## src/rtl/mp_add_pkg.sv

```systemverilog
// Shared definitions for the multi-precision add sequencer.
//   stateE : sequencer FSM states (idle, byte-serial run, done pulse)
//   BYTE_W : width of the add slice, in bits
//   clog2  : index width for a byte counter covering n bytes
package mp_add_pkg;

  localparam int unsigned BYTE_W = 8;

  typedef enum logic [1:0] {
    StIdle,
    StRun,
    StDone
  } stateE;

  // Never returns 0, so a one-byte operand still gets a 1-bit index.
  function automatic int unsigned clog2(input int unsigned n);
    int unsigned r;
    r = 1;
    for (int unsigned i = 1; i < 32; i++) begin
      if ((32'd1 << i) < n) r = i + 1;
    end
    return r;
  endfunction

endpackage

```

## src/rtl/byte_add_slice.sv

```systemverilog
// Combinational 8-bit adder slice with carry in and carry out.
//   addA, addB : operand bytes
//   carryIn    : carry into bit 0
//   sum        : 8-bit sum
//   carryOut   : carry out of bit 7
module byte_add_slice
  import mp_add_pkg::*;
(
  input  logic [BYTE_W-1:0] addA,
  input  logic [BYTE_W-1:0] addB,
  input  logic              carryIn,
  output logic [BYTE_W-1:0] sum,
  output logic              carryOut
);

  always_comb begin
    {carryOut, sum} = {1'b0, addA} + {1'b0, addB} + {{BYTE_W{1'b0}}, carryIn};
  end

endmodule

```

## src/rtl/mp_add_sequencer.sv

```systemverilog
// Multi-precision add controller: adds two WORDS-byte operands through one 8-bit slice,
// LSB byte first, carrying between cycles in a register.
// Optional feature macro: SUB_EN (adds RCOSubMode and X-Y with borrow convention).
//   RCOClk, RCOReset      : clock, synchronous active-high reset
//   RCOStart              : start request, honoured only while RCOReady=1
//   RCOAddX, RCOAddY      : operands, captured on accepted start
//   RCOCarryIn            : initial carry (borrow-in when subtracting)
//   RCOSubMode            : SUB_EN only, 1 selects X-Y
//   RCOReady, RCOBusy     : idle/accepting, processing bytes
//   RCODone               : one-cycle result-valid pulse
//   RCOSum, RCOCarryOut   : result and final carry, held until the next accepted start
module mp_add_sequencer
  import mp_add_pkg::*;
#(
  parameter int unsigned WORDS = 4
) (
  input  logic                    RCOClk,
  input  logic                    RCOReset,
  input  logic                    RCOStart,
  input  logic [BYTE_W*WORDS-1:0] RCOAddX,
  input  logic [BYTE_W*WORDS-1:0] RCOAddY,
  input  logic                    RCOCarryIn,
`ifdef SUB_EN
  input  logic                    RCOSubMode,
`endif
  output logic                    RCOReady,
  output logic                    RCOBusy,
  output logic                    RCODone,
  output logic [BYTE_W*WORDS-1:0] RCOSum,
  output logic                    RCOCarryOut
);

  localparam int unsigned OpW  = BYTE_W * WORDS;
  localparam int unsigned IdxW = clog2(WORDS);
  localparam logic [IdxW-1:0] LastIdx = IdxW'(WORDS - 1);

  stateE           stateQ;
  logic [OpW-1:0]  xQ;
  logic [OpW-1:0]  yQ;
  logic            carryQ;
  logic [IdxW-1:0] indexQ;
`ifdef SUB_EN
  logic            subQ;
`endif

  logic [BYTE_W-1:0] xByte;
  logic [BYTE_W-1:0] yByte;
  logic [BYTE_W-1:0] sliceSum;
  logic              sliceCarry;

  always_comb begin
    xByte = xQ[indexQ*BYTE_W +: BYTE_W];
`ifdef SUB_EN
    // X + ~Y + ~borrowIn == X - Y - borrowIn; final carry reads as NOT borrow.
    yByte = subQ ? ~yQ[indexQ*BYTE_W +: BYTE_W] : yQ[indexQ*BYTE_W +: BYTE_W];
`else
    yByte = yQ[indexQ*BYTE_W +: BYTE_W];
`endif
  end

  byte_add_slice uSlice (
    .addA     (xByte),
    .addB     (yByte),
    .carryIn  (carryQ),
    .sum      (sliceSum),
    .carryOut (sliceCarry)
  );

  always_ff @(posedge RCOClk) begin
    if (RCOReset) begin
      stateQ      <= StIdle;
      xQ          <= '0;
      yQ          <= '0;
      carryQ      <= 1'b0;
      indexQ      <= '0;
`ifdef SUB_EN
      subQ        <= 1'b0;
`endif
      RCOReady    <= 1'b1;
      RCOBusy     <= 1'b0;
      RCODone     <= 1'b0;
      RCOSum      <= '0;
      RCOCarryOut <= 1'b0;
    end else begin
      unique case (stateQ)
        StIdle: begin
          RCODone <= 1'b0;
          if (RCOStart) begin
            xQ       <= RCOAddX;
            yQ       <= RCOAddY;
            indexQ   <= '0;
`ifdef SUB_EN
            subQ     <= RCOSubMode;
            carryQ   <= RCOSubMode ? ~RCOCarryIn : RCOCarryIn;
`else
            carryQ   <= RCOCarryIn;
`endif
            RCOReady <= 1'b0;
            RCOBusy  <= 1'b1;
            stateQ   <= StRun;
          end
        end
        StRun: begin
          // Result is built in place; bytes above indexQ still hold the previous result.
          RCOSum[indexQ*BYTE_W +: BYTE_W] <= sliceSum;
          carryQ <= sliceCarry;
          if (indexQ == LastIdx) begin
            RCOBusy <= 1'b0;
            stateQ  <= StDone;
          end else begin
            indexQ <= indexQ + 1'b1;
          end
        end
        StDone: begin
          RCODone     <= 1'b1;
          RCOCarryOut <= carryQ;
          RCOReady    <= 1'b1;
          stateQ      <= StIdle;
        end
        default: begin
          stateQ <= StIdle;
        end
      endcase
    end
  end

endmodule

```

## config.mk

```make
export PLATFORM = asap7
export DESIGN_NAME = mp_add_sequencer
export DESIGN_NICKNAME = d
export VERILOG_FILES = /design/src/rtl/mp_add_pkg.sv /design/src/rtl/byte_add_slice.sv /design/src/rtl/mp_add_sequencer.sv
export SDC_FILE = /design/constraint.sdc
export NUM_CORES = 1
export LEC_CHECK = 0
export ABC_AREA = 1
export ABC_CLOCK_PERIOD_IN_PS = 350
export BUFFER_PORTS_ARGS = -buffer_cell BUFx2_ASAP7_75t_R
export CORE_MARGIN = 1
export CORE_UTILIZATION = 52
export CORNER = TC
export DETAILED_ROUTE_END_ITERATION = 10
export PLACE_DENSITY = 0.79
export SLEW_MARGIN = 5
export SYNTH_ARGS = -nofsm -noshare
export SYNTH_HDL_FRONTEND = slang
export SYNTH_SLANG_ARGS = --single-unit
```

## constraint.sdc

```tcl
# times in ps, capacitances in fF
create_clock -name RCOClk -period 350 [get_ports RCOClk]
set_input_delay 35 -clock RCOClk [delete_from_list [all_inputs] [get_ports RCOClk]]
set_output_delay 35 -clock RCOClk [all_outputs]
set_load 3 [all_outputs]
```

==> results of run 1 <==
how the worst min path moves through the flow:
stage,endpoint,slack [ps],start
floorplan,carryQ,44,RCOCarryIn
global placement,yQ[16],62,RCOAddY[16]
detailed placement,yQ[24],63,RCOAddY[24]
CTS,yQ[24],2,RCOAddY[24]
global route,xQ[23],0.04,RCOAddX[23]
finish,xQ[23],5,RCOAddX[23]
layer usage:
metal / wire (um) / global-route usage [%]
M2: 604 / 20.8
M3: 782 / 19.4
M4: 107 / 2.72
M5: 55 / 3.35
M6: 0 / 0
M7: 0 / 0
what timing repair did:
| item | 4_1_cts | 5_1_grt |
|---|---|---|
| pin swaps | 13 | 14 |
| resized for setup | 10 | 3 |
| hold buffers | 66 | 5 |
| endpoints found under the setup margin | 26 | 23 |
| hold endpoints to repair | 69 | 5 |
| setup buffers | 5 | 2 |
flip-flops by register name (all words and copies together) (netlist names):
signal / count
xQ: 32
RCOReady: 1
indexQ: 2
RCOBusy: 1
stateQ: 2
RCODone: 1
carryQ: 1
RCOSum: 32
yQ: 32
RCOCarryOut: 1
report_power, final:
part / internal (W) / leakage (nW) / switching [W]
Combinational: 0.000117 / 61.2 / 0.000130
Clock: 0.0000826 / 2.17 / 0.000116
Sequential: 0.000386 / 23.7 / 0.0000191
cell families after synthesis:
kind of cell             after synthesis  synth area share [%]
AO/OA/AOI/OAI                        214                  29.9
XOR/XNOR                               9                  1.86
flip-flops                           105                  39.1
buffers and inverters                122                  9.53
AND/OR/NAND/NOR                      168                  19.1
adder cells (fa/ha/maj)                2                 0.521
metrics by stage:
stage	utilization, %	setup TNS [ps]
3_3_place_gp	59.7	-208
6_report	65.2	-62.7
2_1_floorplan	-	-463
4_1_cts	64.7	-46.2
5_1_grt	65.2	-280
3_5_place_dp	59.7	-362
cells in the mapped netlist, types with 3 or more instances:
| cell type | number | area (um^2) |
|---|---|---|
| OAI21x1 | 32 | 3.73 |
| AOI21x1 | 39 | 4.55 |
| INVx1 | 86 | 3.76 |
| DFFHQNx1 | 105 | 30.6 |
| AND2x2 | 8 | 0.700 |
| BUFx12f | 4 | 1.05 |
| XOR2x2 | 7 | 1.12 |
| OA21x2 | 62 | 6.33 |
| NAND2x1 | 90 | 7.87 |
| AO21x1 | 30 | 2.62 |
| NOR2x1 | 61 | 5.34 |
| BUFx6f | 3 | 0.437 |
| BUFx2 | 25 | 1.82 |
| OA211x2 | 45 | 5.25 |
cell type report:
type,count,area [um^2]
fillers,741,51.6
multi-input cells,393,40.6
flip-flops and latches,105,30.6
repair buffers,214,17.0
inverters,88,3.99
well taps,90,2.62
clock buffers,13,1.52
clock inverters,3,0.248
worst reg2reg max path: stages (launching register included):
cell and delay, ps:
DFFHQNx2 84, INVx4 17, BUFx3 26, BUFx6f 26, NOR2x1 15, OAI21x1 16
NAND2x1 20, FAx1 39, NOR3x1 26, INVx1 15, NAND2x1 13, XNOR2x1 31
AOI21x1 18
==> impl_metrics.json, run 1 <==
{
  "initial_utilization_pct": 52.8,
  "reg2reg_depth": 12,
  "async_flop_share_pct": 0,
  "drtIter0Drc": 104,
  "fin_total_pwr_w": 0.000851,
  "synth_seq_cells": 105,
  "synthDistinctLibCells": 31,
  "rsz0062_at_grt": "yes",
  "gp_congestion": 0.546,
  "worst_slack_ps": -8.52,
  "final_hold_viol_count": 0,
  "critPathLaunch": "indexQ[0]",
  "routed_wl_mm": 1.55,
  "clkTransAtPathRegs_ps": 29,
  "area_growth_pct": 23.4,
  "dp_cells": 812,
  "drv_slew": 0,
  "cpMaxStageDelayCell": "DFFHQNx2",
  "whs_ps": 4.69,
  "finish.instance_area_um2": 96.7,
  "final_cells": 906,
  "clockRootBuffer": "BUFx4",
  "grt_pass1_vias": 5659,
  "wl_per_cell_um": 1.71,
  "final_common_cell": "BUFx2",
  "cts_buffers": 9,
  "dpl_cell_area_um2": 88.5,
  "status": "complete, but fails checks",
  "netlist_area_um2": 78.4,
  "syn-num-nets": 690,
  "p_leak_nw": 87.1,
  "synth_ff_type": "DFFHQNx1",
  "cpPeakStageDelay_ps": 84,
  "cp-start-kind": "register",
  "holdPathStages": 3,
  "clock-skew-final_ps": 4.72,
  "setup_viol": 16,
  "netlist_instances": 620,
  "crit_chain": "INVx4, BUFx3, BUFx6f, NOR2x1, OAI21x1, NAND2x1, FAx1, NOR3x1, INVx1, NAND2x1, XNOR2x1, AOI21x1",
  "clock_sinks": 105,
  "syn_avg_cell_area_um2": 0.126,
  "crit_fanout": 8,
  "final_cell_mix": "BUFx2, DFFHQNx1, NAND2x1",
  "cp.required_ps": 403,
  "io_pins": 104,
  "grtUsageTotal_pct": 9.52,
  "rows": 45,
  "gr-total-overflow": 0,
  "final_antenna_net_count": 0,
  "drc": 0,
  "coreArea_um2": 148,
  "fp.dieW_um": 14.3,
  "worstReg2RegStart": "indexQ[0]",
  "grt_first_pass_wirelength_mm": 2.56,
  "clk_latency_ps": 68,
  "endpoint": "RCOSum[20]",
  "drive_gt1_share_pct": 45.2,
  "slew_headroom_pct": 55.0,
  "path_depth": 12,
  "violations": "negative setup slack",
  "tightestPinTransition_ps": 144,
  "crit_family": "flip-flops",
  "crit_arrival_ps": 412,
  "cts.path.max_buffers": 2,
  "nets": 881,
  "grt_max_degree": 41,
  "path_common_cell": "NAND2x1",
  "ys_warn_count": 1,
  "htree_levels": 3,
  "fin_crit_sh_pct": 102,
  "fp.dieH_um": 14.3,
  "hpwl_mm": 1.16,
  "hp-class": "in2reg",
  "fmax_mhz": 2790,
  "max-cap-violations": 0,
  "critical_path_buf_inv_count": 4,
  "end_kind": "register",
  "diodes": 0,
  "reg2reg_to": "RCOSum[20]",
  "cts_tree": "done",
  "powerDensity_mw_per_mm2": 8800,
  "reg2reg_slack_ps": -9,
  "critical_path_class": "reg2reg",
  "vias_per_cell": 6.45,
  "dr.pass1.iters": 4,
  "vias": 5846,
  "min_period_ps": 359,
  "vdd_drop_max_v": 0.00273,
  "seq_area_frac_synth_pct": 39.1,
  "pre_cts_ws_ps": -21.2,
  "port_buffers": 103,
  "dieArea_um2": 204
}
Power figures use the tool's default switching activity.
==> inputs of run 2 (changes only) <==
--- a/config.mk
+++ b/config.mk
@@ -8,11 +8,12 @@
 export ABC_AREA = 1
 export ABC_CLOCK_PERIOD_IN_PS = 350
 export BUFFER_PORTS_ARGS = -buffer_cell BUFx2_ASAP7_75t_R
-export CORE_MARGIN = 1
+export CORE_MARGIN = 1.5
 export CORE_UTILIZATION = 52
 export CORNER = TC
 export DETAILED_ROUTE_END_ITERATION = 10
 export PLACE_DENSITY = 0.79
+export RECOVER_POWER = 25
 export SLEW_MARGIN = 5
 export SYNTH_ARGS = -nofsm -noshare
 export SYNTH_HDL_FRONTEND = slang
==> run 2 against run 1 <==
- the flow still finishes with violations (negative setup slack)
- via count is 0.91% lower
- highest routed layer unchanged
- sequential share of layout area decreased by 0.096 points
- critical endpoint is now carryQ
- worst hold slack got worse by 0.29 ps
- die area increased by 15%
- sequential power is essentially flat
- register-to-register slack improved by 4 ps
- non-clock buffer count increased by 4
- clock power increased by 3%
- critical path depth increased by 1
- power up 0.55%
- routed wire length up 4.4%
==> impl_metrics.json, run 2 (synthesis results as in run 1) <==
{
  "critical_path_class": "reg2reg",
  "vias_per_cell": 6.38,
  "area_growth_pct": 23.7,
  "clockRootBuffer": "BUFx4",
  "fmax_mhz": 2820,
  "diodes": 0,
  "cts_tree": "done",
  "clk_latency_ps": 67,
  "path_common_cell": "NAND2x1",
  "netSwitchingFraction_pct": 30.3,
  "clkTransAtPathRegs_ps": 28,
  "top_regs": "RCOSum (32), xQ (32), yQ (32)",
  "final_cell_mix": "BUFx2, DFFHQNx1, NAND2x1",
  "vias": 5793,
  "finish.instance_area_um2": 96.9,
  "worst_slack_ps": -4.43,
  "vdd_drop_max_v": 0.00280,
  "fin_setup_tns_ps": -44.9,
  "p_sw_w": 0.000259,
  "hpwl_mm": 1.22,
  "drtIter0Drc": 134,
  "violations": "negative setup slack",
  "clock_sinks": 105,
  "min_period_ps": 354,
  "drive_gt1_share_pct": 45.0,
  "coreArea_um2": 149,
  "reg2reg_slack_ps": -4,
  "fp.dieW_um": 15.3,
  "seqCellArea_um2": 30.6,
  "multi_input_area_um2": 40.5,
  "crit_chain": "INVx4, BUFx6f, BUFx4f, NOR2x1, OAI21x1, NAND2x1, XOR2x2, NAND2x1, NAND2x1, OAI21x1, BUFx3, AO21x1, AOI21x1",
  "final_common_cell": "BUFx2",
  "dpl_cell_area_um2": 89.3,
  "dr.pass1.iters": 3,
  "internal-power_w": 0.000596,
  "gp_congestion": 0.545,
  "routed_wl_mm": 1.62,
  "rsz0062_at_grt": "yes",
  "cp.required_ps": 405,
  "final_util_pct": 65.1,
  "power_frac_comb_pct": 29.0,
  "hp-class": "in2reg",
  "grt_max_degree": 54,
  "cts.path.max_buffers": 2,
  "port_buffers": 103,
  "cpMaxStageDelayCell": "DFFHQNx2",
  "p_leak_nw": 87.9,
  "fin_crit_sh_pct": 101,
  "fp.dieH_um": 15.3,
  "powerDensity_mw_per_mm2": 8830,
  "crit_arrival_ps": 409,
  "status": "complete, but fails checks",
  "clock-skew-final_ps": 4.29,
  "cp-start-kind": "register",
  "htree_levels": 3,
  "dieArea_um2": 233,
  "grt_pass1_vias": 5638,
  "final_antenna_net_count": 0,
  "rows": 45,
  "p_seq_share_pct": 47.3,
  "fillers": 739,
  "final_hold_viol_count": 0,
  "critical_path_buf_inv_count": 4,
  "max-cap-violations": 0,
  "slew_headroom_pct": 63.7,
  "drv_slew": 0,
  "initial_utilization_pct": 52.6,
  "tightestPinTransition_ps": 116,
  "setup_viol": 13,
  "cpPeakStageDelay_ps": 85,
  "io_pins": 104,
  "clock_power_share_pct": 23.7,
  "nets": 885,
  "grt_first_pass_wirelength_mm": 2.61,
  "crit_family": "flip-flops",
  "end_kind": "register",
  "grtUsageTotal_pct": 8.68,
  "gr-total-overflow": 0,
  "wl_per_cell_um": 1.78,
  "crit_fanout": 6,
  "cts_buffers": 9,
  "drc": 0
}
-- run 2: routing by layer --
layer  routed length (um)  part of all wire, %  GRT usage (%)
M7                      0                    0              0
M6                      0                    0              0
M5                     64                  4.0           3.04
M4                    128                  7.9           2.43
M3                    804                   50           17.8
M2                    622                   38           18.9
-- run 2: layout make-up --
type / count / area share [%]
clock buffer: 13 / 1.76
clock inverter: 1 / 0.0752
multi-input combinational: 393 / 41.8
sequential: 105 / 31.6
tap: 90 / 2.71
inverter: 88 / 4.09
timing repair buffer: 218 / 17.9
-- run 2: final timing paths --
kind	from	depth (start not counted)	endpoint
max	indexQ[0]	13	carryQ
min	RCOAddY[31]	3	yQ[31]
max reg2reg	indexQ[0]	13	carryQ
min reg2reg	RCOSum[23]	2	RCOSum[23]
-- run 2: repair_timing --
action | in CTS | in global routing
setup buffers | 2 | 4
pin swaps | 8 | 15
hold buffers | 65 | 3
hold endpoints to repair | 65 | 3
resized for setup | 6 | 6
endpoints found under the setup margin | 16 | 29
-- run 2: power by group through the flow --
stage | combinational, W | clock (W) | sequential (W)
finish | 0.000248 | 0.000203 | 0.000405
global route | 0.000260 | 0.000214 | 0.000406
floorplan | 0.000187 | 0 | 0.000417
detailed placement | 0.000229 | 0 | 0.000420
CTS | 0.000244 | 0.000205 | 0.000405
global placement | 0.000226 | 0 | 0.000419
-- run 2: worst reg2reg max path, stage delays in order, from the launching register on --
cell and delay [ps]:
DFFHQNx2 85, INVx4 18, BUFx6f 23, BUFx4f 22, NOR2x1 11, OAI21x1 20, NAND2x1 21, XOR2x2 46
NAND2x1 12, NAND2x1 14, OAI21x1 16, BUFx3 21, AO21x1 22, AOI21x1 12
-- run 2: per-stage QoR --
step | std cells | hold WS (ps) | power, W | worst slack (ps)
detailed placement | 821 | 62.5 | 0.000649 | -14.4
global placement | 821 | 62.4 | 0.000646 | -9.56
floorplan | 620 | 43.5 | 0.000604 | -37.4
global route | 908 | 0.301 | 0.000881 | -22.5
CTS | 902 | 2.32 | 0.000854 | -6.19
finish | 908 | 4.40 | 0.000856 | -4.43
==> inputs of run 3 (changes only) <==
--- a/config.mk
+++ b/config.mk
@@ -7,7 +7,7 @@
 export LEC_CHECK = 0
 export ABC_AREA = 1
 export ABC_CLOCK_PERIOD_IN_PS = 350
-export BUFFER_PORTS_ARGS = -buffer_cell BUFx2_ASAP7_75t_R
+export BUFFER_PORTS_ARGS = -buffer_cell BUFx4_ASAP7_75t_R
 export CORE_MARGIN = 1.5
 export CORE_UTILIZATION = 52
 export CORNER = TC
==> run 3 against run 2 <==
- the run still ends with negative setup slack unresolved
- sequential share of layout area is 0.51 points lower
- power is 0.74% higher
- worst hold slack worse by 1.0 ps
- register-to-register slack worse by 6 ps
- non-clock buffer count is 15 lower
- maximum frequency is 1.6% lower
- critical endpoint is now RCOSum[12]
- largest power group unchanged
==> impl_metrics.json, run 3 (synthesis results as in run 1) <==
{
  "status": "complete, but fails checks",
  "violations": "negative setup slack",
  "cts.path.max_buffers": 2,
  "gr-total-overflow": 0,
  "cpPeakStageDelay_ps": 84,
  "htree_levels": 3,
  "worst_slack_ps": -10.3,
  "netSwitchingFraction_pct": 30.4,
  "crit_arrival_ps": 414,
  "clkTransAtPathRegs_ps": 30,
  "rows": 45,
  "crit_chain": "INVx4, NOR2x2, AO22x2, AOI221x1, FAx1, FAx1, NOR3x1, INVx1, NAND2x1, XNOR2x1, AOI21x1",
  "clock-skew-final_ps": 5.26,
  "drv_slew": 0,
  "fmax_mhz": 2780,
  "vias_per_cell": 6.47,
  "final_cells": 895,
  "drive_gt1_share_pct": 44.1,
  "final_cell_mix": "BUFx4, DFFHQNx1, NAND2x1",
  "clock_power_share_pct": 23.9,
  "area_growth_pct": 25.7,
  "vias": 5789,
  "crit_fanout": 5,
  "p_seq_share_pct": 46.9,
  "cp-start-kind": "register",
  "path_common_cell": "FAx1",
  "end_kind": "register",
  "drtIter0Drc": 117,
  "cts_buffers": 9,
  "dieArea_um2": 233,
  "pre_cts_ws_ps": -18.9,
  "routed_wl_mm": 1.60,
  "cts_tree": "done",
  "wl_per_cell_um": 1.79,
  "coreArea_um2": 149,
  "final_hold_viol_count": 0,
  "fillers": 727,
  "hpwl_mm": 1.21,
  "clock_sinks": 105,
  "grt_max_degree": 41,
  "initial_utilization_pct": 52.6,
  "clk_latency_ps": 68,
  "final_common_cell": "BUFx4",
  "cpMaxStageDelayCell": "DFFHQNx2",
  "fin_crit_sh_pct": 103,
  "internal-power_w": 0.000600,
  "min_period_ps": 360,
  "fp.dieW_um": 15.3,
  "wl_m4_um": 124,
  "gp_congestion": 0.528,
  "p_leak_nw": 91.7,
  "nets": 870,
  "seqCellArea_um2": 30.6,
  "grt_first_pass_wirelength_mm": 2.54,
  "critical_path_class": "reg2reg",
  "cp.required_ps": 403,
  "port_buffers": 103,
  "grt_pass1_vias": 5489,
  "final_util_pct": 66.1,
  "multi_input_area_um2": 40.6,
  "grtUsageTotal_pct": 8.42,
  "whs_ps": 3.37,
  "fp.dieH_um": 15.3,
  "dr.pass1.iters": 4,
  "route.m3.wl_um": 795,
  "rsz0062_at_grt": "yes",
  "io_pins": 104,
  "power_frac_comb_pct": 29.2,
  "powerDensity_mw_per_mm2": 8750,
  "finish.instance_area_um2": 98.5,
  "tightestPinTransition_ps": 257,
  "clockRootBuffer": "BUFx4",
  "slew_headroom_pct": 19.5,
  "hp-class": "in2reg",
  "dp_cells": 809,
  "diodes": 0,
  "dpl_cell_area_um2": 91.3,
  "max-cap-violations": 0,
  "final_antenna_net_count": 0,
  "setup_viol": 15,
  "vdd_drop_max_v": 0.00259,
  "p_sw_w": 0.000262,
  "wl_m2_um": 606,
  "drc": 0,
  "top_regs": "RCOSum (32), xQ (32), yQ (32)"
}
run 3: power groups by stage:
stage | clock, W | combinational [W] | sequential [W]
6_report | 0.000206 | 0.000251 | 0.000405
5_1_grt | 0.000219 | 0.000263 | 0.000406
4_1_cts | 0.000208 | 0.000243 | 0.000405
3_5_place_dp | 0 | 0.000235 | 0.000420
3_3_place_gp | 0 | 0.000232 | 0.000419
2_1_floorplan | 0 | 0.000187 | 0.000417
run 3: layout make-up:
type	count	area share [%]
Multi-Input combinational cell	393	41.2
Sequential cell	105	31.1
Timing Repair Buffer	203	19.1
Inverter	88	4.01
Tap cell	90	2.66
Clock buffer	13	1.64
Clock inverter	3	0.252
run 3: timing repair:
| item | in CTS | in global routing |
|---|---|---|
| resized for setup | 5 | 1 |
| setup buffers | 3 | 2 |
| gates cloned | 0 | 0 |
| setup endpoints to repair | 22 | 25 |
| hold buffers | 27 | 38 |
| endpoints found under the hold margin | 27 | 38 |
| pin swaps | 8 | 2 |
run 3: worst max-delay path, delay by kind of cell, from the launching register on:
family                   cells  cell delay, ps
buffers and inverters        2              32
flip-flops                   1              84
XOR/XNOR                     1              32
AND/OR/NAND/NOR              3              51
AO/OA/AOI/OAI                3              66
adder cells (fa/ha/maj)      2              79
run 3: metal layers:
metal / share of wire (%) / global-route usage, % / vias up
M3: 50 / 17.0 / 268
M5: 4.6 / 3.43 / 0
M1: - / - / 2369
M4: 7.8 / 2.65 / 56
M2: 38 / 17.9 / 3096
M6: 0 / 0 / 0
M7: 0 / 0 / -
run 3: final timing paths:
path	start	to	slack, ps	depth (start not counted)
worst max-delay path	indexQ[0]	RCOSum[12]	-10	11
worst min-delay path	RCOReset	RCODone	3	2
worst max register to register	indexQ[0]	RCOSum[12]	-10	11
worst min register to register	RCOSum[28]	RCOSum[28]	66	2
run 3: stage by stage:
step	power, W	TNS (ps)
global placement	0.000651	-92.1
floorplan	0.000604	-463
global route	0.000888	-350
detailed placement	0.000654	-228
finish	0.000862	-73.8
CTS	0.000856	-91.2
